### src/rtl/rni_txflit_arb.sv
// rtl/rni_txflit_arb.sv - RNI TX flit channel arbiter with L-credit tracking and deactivation drain
module rni_txflit_arb #(
    parameter int NUM_REQ    = 4,
    parameter int FLIT_WIDTH = 128,
    parameter int CRD_MAX    = 15,
    parameter int CRD_W      = 4
) (
    input  logic                          clk,
    input  logic                          rst,
    input  logic [NUM_REQ-1:0]            req_valid,
    input  logic [NUM_REQ*FLIT_WIDTH-1:0] req_flit,
    output logic [NUM_REQ-1:0]            req_ready,
    input  logic [1:0]                    txlink_state,
    input  logic                          lcrd_return_en,
    input  logic                          TXLCRDV,
    output logic                          TXFLITPEND,
    output logic                          TXFLITV,
    output logic [FLIT_WIDTH-1:0]         TXFLIT,
    output logic                          txflit_avail,
    output logic [CRD_W-1:0]              crd_cnt,
    output logic                          crd_err
);

    localparam int PTR_W = (NUM_REQ > 1) ? $clog2(NUM_REQ) : 1;
    localparam logic [1:0] LINK_STOP  = 2'b00;
    localparam logic [1:0] LINK_RUN   = 2'b11;
    localparam logic [1:0] LINK_DEACT = 2'b01;

    typedef enum logic [1:0] {
        S_IDLE   = 2'd0,
        S_ACTIVE = 2'd1,
        S_DRAIN  = 2'd2
    } state_t;

    state_t                  state_q, state_d;
    logic                    pend_q, pend_d;
    logic [PTR_W-1:0]        rr_ptr_q, rr_ptr_d;
    logic [CRD_W-1:0]        crd_q, crd_d;
    logic                    err_q, err_d;
    logic                    flitv_q, flitv_d;
    logic [FLIT_WIDTH-1:0]   flit_q, flit_d;

    logic                    gnt_found;
    logic [PTR_W-1:0]        gnt_idx;
    logic [PTR_W-1:0]        cand;
    logic                    grant;
    logic                    ret_issue;
    logic                    crd_inc;
    logic                    crd_dec;

    always_comb begin
        state_d = state_q;
        case (state_q)
            S_IDLE: begin
                if (txlink_state == LINK_RUN) state_d = S_ACTIVE;
            end
            S_ACTIVE: begin
                if (txlink_state == LINK_DEACT)     state_d = S_DRAIN;
                else if (txlink_state == LINK_STOP) state_d = S_IDLE;
            end
            S_DRAIN: begin
                if (txlink_state == LINK_STOP)     state_d = S_IDLE;
                else if (txlink_state == LINK_RUN) state_d = S_ACTIVE;
            end
            default: state_d = S_IDLE;
        endcase
    end

    // Round-robin search starting at rr_ptr, wrapping modulo NUM_REQ.
    always_comb begin
        gnt_found = 1'b0;
        gnt_idx   = '0;
        cand      = '0;
        for (int k = 0; k < NUM_REQ; k++) begin
            cand = PTR_W'((int'(rr_ptr_q) + k) % NUM_REQ);
            if (!gnt_found && req_valid[cand]) begin
                gnt_found = 1'b1;
                gnt_idx   = cand;
            end
        end
    end

    assign grant     = (state_q == S_ACTIVE) && pend_q && (crd_q != '0) && gnt_found;
    assign ret_issue = (state_q == S_DRAIN) && lcrd_return_en && (crd_q != '0) && pend_q;

    always_comb begin
        req_ready = '0;
        if (grant) req_ready[gnt_idx] = 1'b1;
    end

    always_comb begin
        pend_d   = (state_d != S_IDLE);
        rr_ptr_d = rr_ptr_q;
        flitv_d  = grant || ret_issue;
        flit_d   = flit_q;
        if (grant) begin
            rr_ptr_d = PTR_W'((int'(gnt_idx) + 1) % NUM_REQ);
            flit_d   = req_flit[int'(gnt_idx)*FLIT_WIDTH +: FLIT_WIDTH];
        end else if (ret_issue) begin
            flit_d   = '0;
        end
    end

    // Credits are only meaningful while the link is up; leaving the link with any held is an error.
    always_comb begin
        crd_inc = TXLCRDV && (txlink_state != LINK_STOP);
        crd_dec = grant || ret_issue;
        crd_d   = crd_q;
        err_d   = err_q;
        if (TXLCRDV && (txlink_state == LINK_STOP)) err_d = 1'b1;
        if (crd_inc && !crd_dec) begin
            if (crd_q == CRD_W'(CRD_MAX)) err_d = 1'b1;
            else                          crd_d = crd_q + 1'b1;
        end else if (!crd_inc && crd_dec) begin
            crd_d = crd_q - 1'b1;
        end
        if (state_d == S_IDLE) begin
            if ((state_q != S_IDLE) && (crd_d != '0)) err_d = 1'b1;
            crd_d = '0;
        end
    end

    always_ff @(posedge clk) begin
        if (!rst) begin
            state_q  <= S_IDLE;
            pend_q   <= 1'b0;
            rr_ptr_q <= '0;
            crd_q    <= '0;
            err_q    <= 1'b0;
            flitv_q  <= 1'b0;
            flit_q   <= '0;
        end else begin
            state_q  <= state_d;
            pend_q   <= pend_d;
            rr_ptr_q <= rr_ptr_d;
            crd_q    <= crd_d;
            err_q    <= err_d;
            flitv_q  <= flitv_d;
            flit_q   <= flit_d;
        end
    end

    assign TXFLITPEND   = pend_q;
    assign TXFLITV      = flitv_q;
    assign TXFLIT       = flit_q;
    assign txflit_avail = |req_valid;
    assign crd_cnt      = crd_q;
    assign crd_err      = err_q;

endmodule

### config.mk
export PLATFORM = ihp-sg13g2
export DESIGN_NAME = rni_txflit_arb
export DESIGN_NICKNAME = d
export VERILOG_FILES = /design/src/rtl/rni_txflit_arb.sv
export SDC_FILE = /design/constraint.sdc
export NUM_CORES = 1
export LEC_CHECK = 0
export ABC_AREA = 1
export BUFFER_PORTS_ARGS = -buffer_cell sg13g2_buf_2
export CELL_PAD_IN_SITES_DETAIL_PLACEMENT = 0
export CELL_PAD_IN_SITES_GLOBAL_PLACEMENT = 1
export CORE_ASPECT_RATIO = 1.25
export CORE_MARGIN = 22
export CORE_UTILIZATION = 35
export DETAILED_ROUTE_END_ITERATION = 8
export HOLD_SLACK_MARGIN = 0.06
export PLACE_DENSITY_LB_ADDON = 0.1
export SKIP_LAST_GASP = 1
export SYNTH_ARGS = -nofsm -noshare
export SYNTH_HDL_FRONTEND = slang
export SYNTH_SLANG_ARGS = --single-unit
### constraint.sdc
create_clock -name clk -period 1.85 [get_ports clk]
set_input_delay 0.2775 -clock clk [delete_from_list [all_inputs] [get_ports clk]]
set_output_delay 0.2775 -clock clk [all_outputs]
set_load 0.01 [all_outputs]
==> impl_metrics.py, run 1 <==
metrics = {
    "yosys": {
        "yosys.area.top_type_share": 0.334,
        "synthTopCellsByCount": "nand2_1, nand3_1, dfrbpq_1",
        "yosys_warnings": 1,
        "post-synth-top-count-cell": "nand2_1",
        "yosysUniqueCellTypes": 28,
        "synth_ff_type": "dfrbpq_1",
        "synthTopCellsByArea": "dfrbpq_1, nand2_1, nand3_1, a21oi_2, nand2_2",
        "netlist_area_um2": 20400,
        "yosysSeqAreaShare": 0.334,
        "yosysTopAreaCell": "dfrbpq_1",
        "ys_seq_elements": 139,
        "syn_avg_cell_area_um2": 13.2,
        "syn_inst": 1546,
    },
    "hold_path": {
        "worstHoldStart": "txlink_state[1]",
        "min_to": "state_q[1]$_SDFF_PN0_",
        "hold_class": "in -> reg",
        "min_path_cells": 3,
    },
    "placement": {
        "gp_congestion": 0.638,
        "dpl_worst_slack_ns": -0.134,
        "dp_hpwl_mm": 65.7,
        "io_buffers": 661,
        "dp.cells": 2455,
        "place_area_um2": 27700,
    },
    "worst_setup_path": {
        "cp.required_ns": 1.57,
        "arrival_ns": 1.69,
        "worst-path-max-fanout": 5,
        "path_class": "reg -> out",
        "end_kind": "output pin",
        "start_kind": "register",
        "r2r-end": "rr_ptr_q[1]$_SDFFE_PN0P_",
        "reg2reg_depth": 23,
        "regToRegStartpoint": "rr_ptr_q[0]$_SDFFE_PN0P_",
        "reg2reg_slack_ns": -0.11,
    },
    "cts": {
        "tritoncts": "done",
        "clk_path_buf_depth": 3,
        "clock_sinks": 139,
        "root_buffer": "buf_8",
        "cts_inserted_buffers": 49,
        "htreeDepth": 5,
        "clk_latency_ns": 0.37,
        "clk_pin_slew_worst_paths_ns": 0.02,
    },
    "routing": {
        "metal3WireLength_mm": 37.1,
        "wl_per_cell_um": 29.6,
        "wl_metal2_mm": 37.4,
        "vias_per_cell": 5.27,
        "vias": 13700,
        "drc": 0,
        "routed_wl_mm": 77.1,
        "wl_metal4_mm": 2.50,
        "drtIter0Drc": 638,
        "firstDrtPassIters": 4,
        "postRouteAntennaNets": 0,
    },
    "floorplan": {
        "rows": 71,
        "die-area_um2": 81600,
        "io_pins": 662,
        "core_area_um2": 57800,
        "die_w_um": 260,
        "die_height_um": 314,
        "taps": 0,
        "start_util": 0.353,
    },
    "pwr": {
        "p_leak_nw": 1850,
        "p_sw_frac": 0.205,
        "p_sw_mw": 1.97,
        "internal_power_mw": 7.66,
        "p_per_area_nw_per_um2": 301,
        "ir_worst_vdd_uv": 29500,
        "seqPwrFrac": 0.425,
        "clkPwrFrac": 0.385,
        "combinationalPowerShare": 0.190,
    },
    "global_routing": {
        "grt_pass1_wl_mm": 107,
        "grt_use_total": 0.118,
        "antenna_found_initial": 0,
        "grt_pass1_vias": 14300,
        "overflow": 0,
        "grt_max_degree": 17,
    },
    "finish": {
        "diodes": 0,
        "area_growth_pct": 56.7,
        "instances_no_fill": 2599,
        "fin_area_um2": 32000,
        "drive_gt1_frac": 0.467,
        "final_nets": 3112,
        "fillers": 3486,
    },
    "sta": {
        "worst-slew-pin-transition_ns": 0.258,
        "rsz0062_at_grt": "yes",
        "min_period_over_period": 1.06,
        "finalSetupViolCount": 92,
        "fin_ws_ns": -0.114,
        "slew_headroom": 0.897,
        "drv_slew": 0,
        "finalCriticalPeriod_ns": 1.96,
        "skew_ns": 0.00538,
        "max_freq_mhz": 509,
        "holdWs_ns": 0.158,
        "drv_fanout": 1,
        "hold_viol": 0,
    },
    "status": {
        "status": "finished, violations left",
        "violations": "max-fanout violations, negative setup slack",
    },
    "job": {
        "drv_cap": 0,
    },
}
==> metrics by stage <==
stage | util | setup TNS [ns] | total power [mW]
6_report | 0.553 | -3.13 | 9.64
5_1_grt | 0.553 | -24.49 | 9.97
4_1_cts | 0.513 | -0.323 | 9.32
3_5_place_dp | 0.479 | -1.12 | 5.54
3_3_place_gp | 0.479 | -0.00760 | 5.54
2_1_floorplan | - | 0 | 4.96
==> worst max-delay path: stages, from the launching register on <==
cell and delay [ns]:
dfrbpq_2 0.21, buf_8 0.09, nand2_1 0.06, nand2_2 0.06
nand2b_1 0.08, and2_1 0.10, nand2_2 0.04, nand2_1 0.06
nand2_1 0.06, nand2_2 0.07, buf_8 0.09, buf_16 0.07
buf_16 0.07, nor3_2 0.08, buf_2 0.11, buf_8 0.07
==> routing by layer <==
layer   up-vias  share of wire  track usage
Metal1     7174              -            -
Metal2     6232           0.49        0.268
Metal3      298           0.48        0.207
Metal4        0          0.032      0.00498
Metal5        -              0            0
==> placed cells by master (no fill, tap or decap), types with 14 or more instances in the layout <==
cell,synthesis,routed
inv_1,15,25
tiehi,1,139
nand2_2,131,200
nand2_1,547,478
nor2_1,17,14
nand3_1,263,263
buf_1,36,148
dfrbpq_1,139,138
buf_4,2,25
buf_16,27,50
o21ai_1,130,130
buf_2,57,716
a21oi_2,105,107
buf_8,9,95
a21oi_1,36,34
==> registers in the layout, summed over array words and instances (netlist names) <==
signal	flops
state_q	2
TXFLITV	1
TXFLIT	128
crd_err	1
crd_cnt	4
TXFLITPEND	1
rr_ptr_q	2
==> final cells by class <==
cell class / instances / area (um2) / area share
Clock buffer: 49 / 1500 / 0.0470
Tie cell: 139 / 1010 / 0.0315
Clock inverter: 11 / 59.9 / 0.00187
Inverter: 18 / 127 / 0.00397
Sequential cell: 139 / 6810 / 0.213
Timing Repair Buffer: 986 / 11000 / 0.342
Multi-Input combinational cell: 1257 / 11500 / 0.360
==> power groups by stage <==
| stage | Sequential (mW) | Clock [mW] | Combinational (mW) |
|---|---|---|---|
| 3_5_place_dp | 4.13 | 0 | 1.41 |
| 5_1_grt | 4.09 | 3.91 | 1.97 |
| 3_3_place_gp | 4.13 | 0 | 1.41 |
| 2_1_floorplan | 4.13 | 0 | 0.833 |
| 6_report | 4.09 | 3.71 | 1.83 |
| 4_1_cts | 4.09 | 3.77 | 1.46 |
==> cell families after synthesis <==
logic type,Yosys count,share of synthesized area
other cells,1,0.000356
compound gates,271,0.148
simple gates,984,0.400
flops,139,0.334
buf+inv,149,0.116
xor+xnor,2,0.00142
==> worst max path at each step <==
stage                              from                      end  slack [ns]  depth (start not counted)
2_1_floorplan  rr_ptr_q[0]$_SDFFE_PN0P_  TXFLIT[42]$_SDFFE_PN0P_        0.33                         15
3_5_place_dp               req_valid[1]  TXFLIT[66]$_SDFFE_PN0P_       -0.13                         18
5_1_grt        rr_ptr_q[0]$_SDFFE_PN0P_             req_ready[1]       -0.27                         15
4_1_cts        rr_ptr_q[0]$_SDFFE_PN0P_             req_ready[1]       -0.06                         14
3_3_place_gp               req_valid[1]  TXFLIT[78]$_SDFFE_PN0P_      -0.007                         17
6_report       rr_ptr_q[0]$_SDFFE_PN0P_             req_ready[1]       -0.11                         15
==> what timing repair did <==
action                     in CTS  in global routing
resized for setup              28                254
setup endpoints to repair      35                133
setup buffers                  25                 61
pin swaps                       8                161
hold buffers                    1                  0
hold endpoints to repair        1                  0
Note: power is estimated with default switching activity, not from simulation.
==> run 2: changes to the inputs <==
clock period = 1.95 ns   (was 1.85 ns; I/O delays follow)
==> impl_metrics.py, run 2 (synthesis gave the netlist of run 1 again) <==
metrics = {
    "routing": {
        "postRouteAntennaNets": 0,
        "routed_wl_mm": 76.7,
        "drc": 0,
        "vias_per_cell": 5.28,
        "firstDrtPassIters": 4,
        "wl_per_cell_um": 30.2,
        "vias": 13400,
        "drtIter0Drc": 599,
    },
    "cts": {
        "root_buffer": "buf_8",
        "clk_latency_ns": 0.37,
        "clk_pin_slew_worst_paths_ns": 0.03,
        "htreeDepth": 5,
        "clk_path_buf_depth": 3,
        "clock_sinks": 139,
        "cts_inserted_buffers": 49,
        "tritoncts": "done",
    },
    "sta": {
        "min_period_over_period": 1.00,
        "drv_fanout": 1,
        "finalCriticalPeriod_ns": 1.96,
        "finalSetupViolCount": 2,
        "slew_headroom": 0.894,
        "max_freq_mhz": 510,
        "skew_ns": 0.00733,
        "worst-slew-pin-transition_ns": 0.266,
        "hold_viol": 0,
        "holdWs_ns": 0.165,
        "fin_ws_ns": -0.00909,
        "rsz0062_at_grt": "yes",
        "drv_slew": 0,
        "fin_setup_tns_ns": -0.0139,
    },
    "finish": {
        "final_cell_mix": "buf_2, nand2_1, nand3_1",
        "layout_commonest_cell": "buf_2",
        "drive_gt1_frac": 0.427,
        "largest_reg_flops": 128,
        "final_nets": 3053,
        "fillers": 3675,
        "diodes": 0,
        "area_growth_pct": 45.3,
    },
    "floorplan": {
        "start_util": 0.353,
        "core_area_um2": 57800,
        "die-area_um2": 81600,
        "io_pins": 662,
        "taps": 0,
        "die_w_um": 260,
        "rows": 71,
        "die_height_um": 314,
    },
    "global_routing": {
        "grt_use_total": 0.120,
        "grt_max_degree": 17,
        "grt_pass1_wl_mm": 108,
        "overflow": 0,
        "antenna_found_initial": 0,
        "grt_pass1_vias": 14300,
    },
    "pwr": {
        "p_per_area_nw_per_um2": 298,
        "p_leak_nw": 1920,
        "ir_worst_vdd_uv": 11100,
    },
    "worst_setup_path": {
        "crit_path_cell_trace": "buf_1 > xnor2_1 > nand2_1 > nand2_2 > nand2b_2 > nor2_2 > nand2b_2 > buf_2 > buf_2 > nor3_2 > buf_2",
        "max_stage_delay_ns": 0.26,
        "end_kind": "output pin",
        "worst-path-max-fanout": 8,
        "cp.required_ns": 1.66,
        "start_kind": "register",
        "path_class": "reg -> out",
        "slowest_stage": "dfrbpq_2",
        "arrival_ns": 1.67,
        "cpMostUsedCell": "buf_2",
    },
    "placement": {
        "io_buffers": 661,
        "dp_hpwl_mm": 66.2,
        "gp_congestion": 0.646,
    },
    "job": {
        "drv_cap": 0,
    },
    "status": {
        "violations": "max-fanout violations, negative setup slack",
        "status": "finished, violations left",
    },
    "hold_path": {
        "hold_class": "in -> reg",
    },
}
run 2: cell count changes in the layout (fill, tap and decap cells not counted), sizes merged:
cell / before / now
buf: 1034 / 975
run 2: layout make-up:
| cell class | instances | area [um2] | area share |
|---|---|---|---|
| clock buffers | 49 | 1500 | 0.0507 |
| clock inverters | 11 | 59.9 | 0.00202 |
| inverters | 18 | 127 | 0.00428 |
| multi-input cells | 1257 | 11300 | 0.380 |
| flip-flops and latches | 139 | 6810 | 0.230 |
| tie cells | 139 | 1010 | 0.0340 |
| repair buffers | 927 | 8870 | 0.299 |
run 2: metal layers:
layer | part of all wire | global-route usage | wire length, um
Metal2 | 0.47 | 0.270 | 36300
Metal5 | 0 | 0 | 0
Metal4 | 0.034 | 0.00385 | 2610
Metal3 | 0.49 | 0.212 | 37800
run 2: power by group:
part	internal [mW]	switching (mW)	total [mW]
Sequential	3.88	0.00568	3.88
Combinational	0.678	0.732	1.41
Clock	2.45	1.10	3.55
run 2: path summary, 6_finish.rpt:
path                                  from                 endpoint  slack, ns  cells past startpoint
hold reg to reg    TXFLIT[17]$_SDFFE_PN0P_  TXFLIT[17]$_SDFFE_PN0P_       0.30                      2
setup / recovery  rr_ptr_q[0]$_SDFFE_PN0P_             req_ready[1]     -0.009                     11
setup reg to reg  rr_ptr_q[0]$_SDFFE_PN0P_  TXFLIT[65]$_SDFFE_PN0P_       0.05                     17
hold / removal             txlink_state[1]    state_q[1]$_SDFF_PN0_       0.17                      3
run 2: per-stage QoR:
stage	worst slack, ns	utilization	instances	area [um2]	power, mW
finish	-0.00909	0.513	2540	29700	8.85
detailed placement	-0.181	0.478	2461	27600	5.25
global placement	0.000158	0.477	2456	27600	5.24
global route	-0.140	0.513	2540	29700	9.19
CTS	0.00113	0.507	2527	29300	8.84
floorplan	0.426	-	1684	21400	4.71
run 2: critical path, delay by kind of cell (launching register included):
| kind | cells | cell delay (ns) |
|---|---|---|
| XOR/XNOR | 1 | 0.09 |
| buffers and inverters | 4 | 0.45 |
| AND/OR/NAND/NOR | 6 | 0.49 |
| flip-flops | 1 | 0.26 |
run 2: repair_timing:
| item | in CTS | in global routing |
|---|---|---|
| pin swaps | 0 | 20 |
| endpoints found under the setup margin | 43 | 76 |
| hold buffers | 1 | 0 |
| setup buffers | 5 | 13 |
| gates resized for setup | 12 | 39 |
| endpoints found under the hold margin | 1 | 0 |
==> run 3: changes to the inputs <==
ABC_AREA = not set   (was 1)
TNS_END_PERCENT = 1   (was not set)
clock period = 2.1 ns   (was 1.95 ns; I/O delays follow)
==> impl_metrics.py, run 3 <==
metrics = {
    "status": {
        "status": "finished, violations left",
        "violations": "max-fanout violations",
    },
    "floorplan": {
        "die-area_um2": 73300,
        "taps": 0,
        "core_area_um2": 50400,
        "rows": 66,
        "die_height_um": 297,
        "die_w_um": 247,
        "io_pins": 662,
        "start_util": 0.356,
    },
    "worst_setup_path": {
        "path_class": "reg -> out",
        "cp.required_ns": 1.78,
        "max_stage_delay_ns": 0.20,
        "slowest_stage": "a21oi_1",
        "arrival_ns": 1.54,
        "worst-path-max-fanout": 8,
        "start_kind": "register",
        "crit_path_cell_trace": "inv_1 > a22oi_1 > a21oi_1 > buf_8 > buf_8 > buf_1 > inv_1 > nor3_1 > buf_2",
        "end_kind": "output pin",
    },
    "hold_path": {
        "hold_class": "in -> reg",
    },
    "yosys": {
        "synthTopCellsByArea": "dfrbpq_1, mux2_1, a22oi_1, nand2_1, nand2_2",
        "yosys-mux-area-fraction": 0.261,
        "synth_xor_area_frac": 0.00323,
        "synthTopCellsByCount": "mux2_1, nand2_1, dfrbpq_1",
        "yosysSeqAreaShare": 0.379,
        "synth_comb_area_leader": "multiplexers",
        "yosys.area.top_type_share": 0.379,
        "yosysTopAreaCell": "dfrbpq_1",
        "yosysUniqueCellTypes": 34,
        "post-synth-top-count-cell": "mux2_1",
        "yosys_warnings": 1,
        "synthSimpleGateAreaFrac": 0.153,
        "synth_compound_area_frac": 0.0917,
        "ys_seq_elements": 139,
        "synth_ff_type": "dfrbpq_1",
        "syn_avg_cell_area_um2": 18.8,
        "netlist_area_um2": 18000,
        "syn_inst": 955,
    },
    "routing": {
        "top_layer_used": "Metal4",
        "vias": 9818,
        "wl_per_cell_um": 32.8,
        "drc": 0,
        "wl_metal2_mm": 29.4,
        "firstDrtPassIters": 4,
        "postRouteAntennaNets": 0,
        "metal3WireLength_mm": 30.9,
        "drtIter0Drc": 412,
        "routed_wl_mm": 61.1,
        "wl_metal4_um": 865,
        "vias_per_cell": 5.26,
    },
    "sta": {
        "skew_ns": 0.00493,
        "rsz0062_at_grt": "no",
        "finalSetupViolCount": 0,
        "fin_setup_tns_ns": 0,
        "drv_fanout": 1,
        "drv_slew": 0,
        "slew_headroom": 0.886,
        "max_freq_mhz": 540,
        "min_period_over_period": 0.882,
        "finalCriticalPeriod_ns": 1.85,
        "worst-slew-pin-transition_ns": 0.286,
        "hold_viol": 0,
        "holdWs_ns": 0.136,
    },
    "placement": {
        "dp.cells": 1807,
        "dp_hpwl_mm": 53.6,
        "io_buffers": 661,
        "gp_congestion": 0.649,
    },
    "pwr": {
        "p_per_area_nw_per_um2": 302,
        "ir_worst_vdd_uv": 7390,
        "p_leak_nw": 1700,
    },
    "finish": {
        "fin_util": 0.512,
        "drive_gt1_frac": 0.462,
        "instances_no_fill": 1867,
        "diodes": 0,
        "final_cell_mix": "buf_2, mux2_1, nand2_1",
        "final_nets": 2380,
        "largest_reg_flops": 128,
        "area_growth_pct": 43.8,
        "layout_commonest_cell": "buf_2",
    },
    "cts": {
        "htreeDepth": 5,
        "cts_hold_buffers": 0,
        "clk_latency_ns": 0.37,
        "cts_resized": 0,
        "cts_inserted_buffers": 49,
        "clock_sinks": 139,
        "clk_pin_slew_worst_paths_ns": 0.03,
        "clk_path_buf_depth": 3,
        "tritoncts": "done",
        "postCtsSetupRepairBufs": 0,
        "root_buffer": "buf_8",
    },
    "global_routing": {
        "overflow": 0,
        "grt_pass1_vias": 11100,
        "antenna_found_initial": 0,
        "grt_pass1_wl_mm": 84.6,
        "grt_use_total": 0.106,
        "grt_max_degree": 17,
    },
    "job": {
        "drv_cap": 0,
    },
}
[run 3: cell count changes after synthesis, moves of 7 or more]
cell,previous run,this run
nand2_2,131,101
buf_1,36,8
buf_2,57,17
o21ai_1,130,7
a22oi_1,0,133
nand3_1,263,1
nand2_1,547,159
nor2_1,17,9
buf_4,2,9
mux2_1,0,257
a21oi_2,105,0
buf_8,9,21
a21oi_1,36,8
[run 3: critical path, delay by kind of cell, from the launching register on]
kind                   cells  cell delay, ns
buffers and inverters      6            0.60
AOI/OAI and AO/OA          2            0.28
DFF                        1            0.18
and+or+nand+nor            1            0.10
[run 3: path summary, 6_finish.rpt]
check | start | to | slack, ns | depth (start not counted)
max | rr_ptr_q[0]$_SDFFE_PN0P_ | req_ready[2] | 0.25 | 9
min | txlink_state[1] | state_q[0]$_SDFF_PN0_ | 0.14 | 3
max reg2reg | crd_cnt[0]$_SDFF_PP0_ | TXFLIT[44]$_SDFFE_PN0P_ | 0.50 | 9
min reg2reg | TXFLIT[48]$_SDFFE_PN0P_ | TXFLIT[48]$_SDFFE_PN0P_ | 0.28 | 2
[run 3: metrics by stage]
step	worst slack [ns]	power [mW]	area, um2
finish	0.247	7.80	25800
global route	0.0782	8.03	25800
CTS	0.187	7.84	25800
detailed placement	0.242	4.55	24300
global placement	0.266	4.55	24300
floorplan	0.723	4.18	19000
[run 3: cell type report]
class / count / area [um2]
clock buffers: 49 / 1500
tie cells: 139 / 1010
clock inverters: 11 / 59.9
flip-flops and latches: 139 / 6810
inverters: 12 / 68.9
repair buffers: 793 / 7230
fillers: 3055 / 24600
multi-input cells: 724 / 9150
[run 3: cells by family (layout without fill, tap and decap cells)]
| logic type | after synthesis | in the layout |
|---|---|---|
| and+or+nand+nor | 309 | 309 |
| buffers and inverters | 91 | 865 |
| DFF | 139 | 139 |
| xor gates and xnor gates | 4 | 4 |
| muxes | 258 | 258 |
| AOI/OAI and AO/OA | 153 | 153 |
| other | 1 | 139 |
[run 3: power breakdown]
part	internal [mW]	switching [mW]
logic	0.589	0.349
clock network	2.27	0.990
registers	3.59	0.00425
total	6.45	1.34
[run 3: layer usage]
layer	global-route usage	vias to the layer above
Metal2	0.233	4543
Metal4	0.00159	0
Metal5	0	-
Metal3	0.193	92
Metal1	-	5183
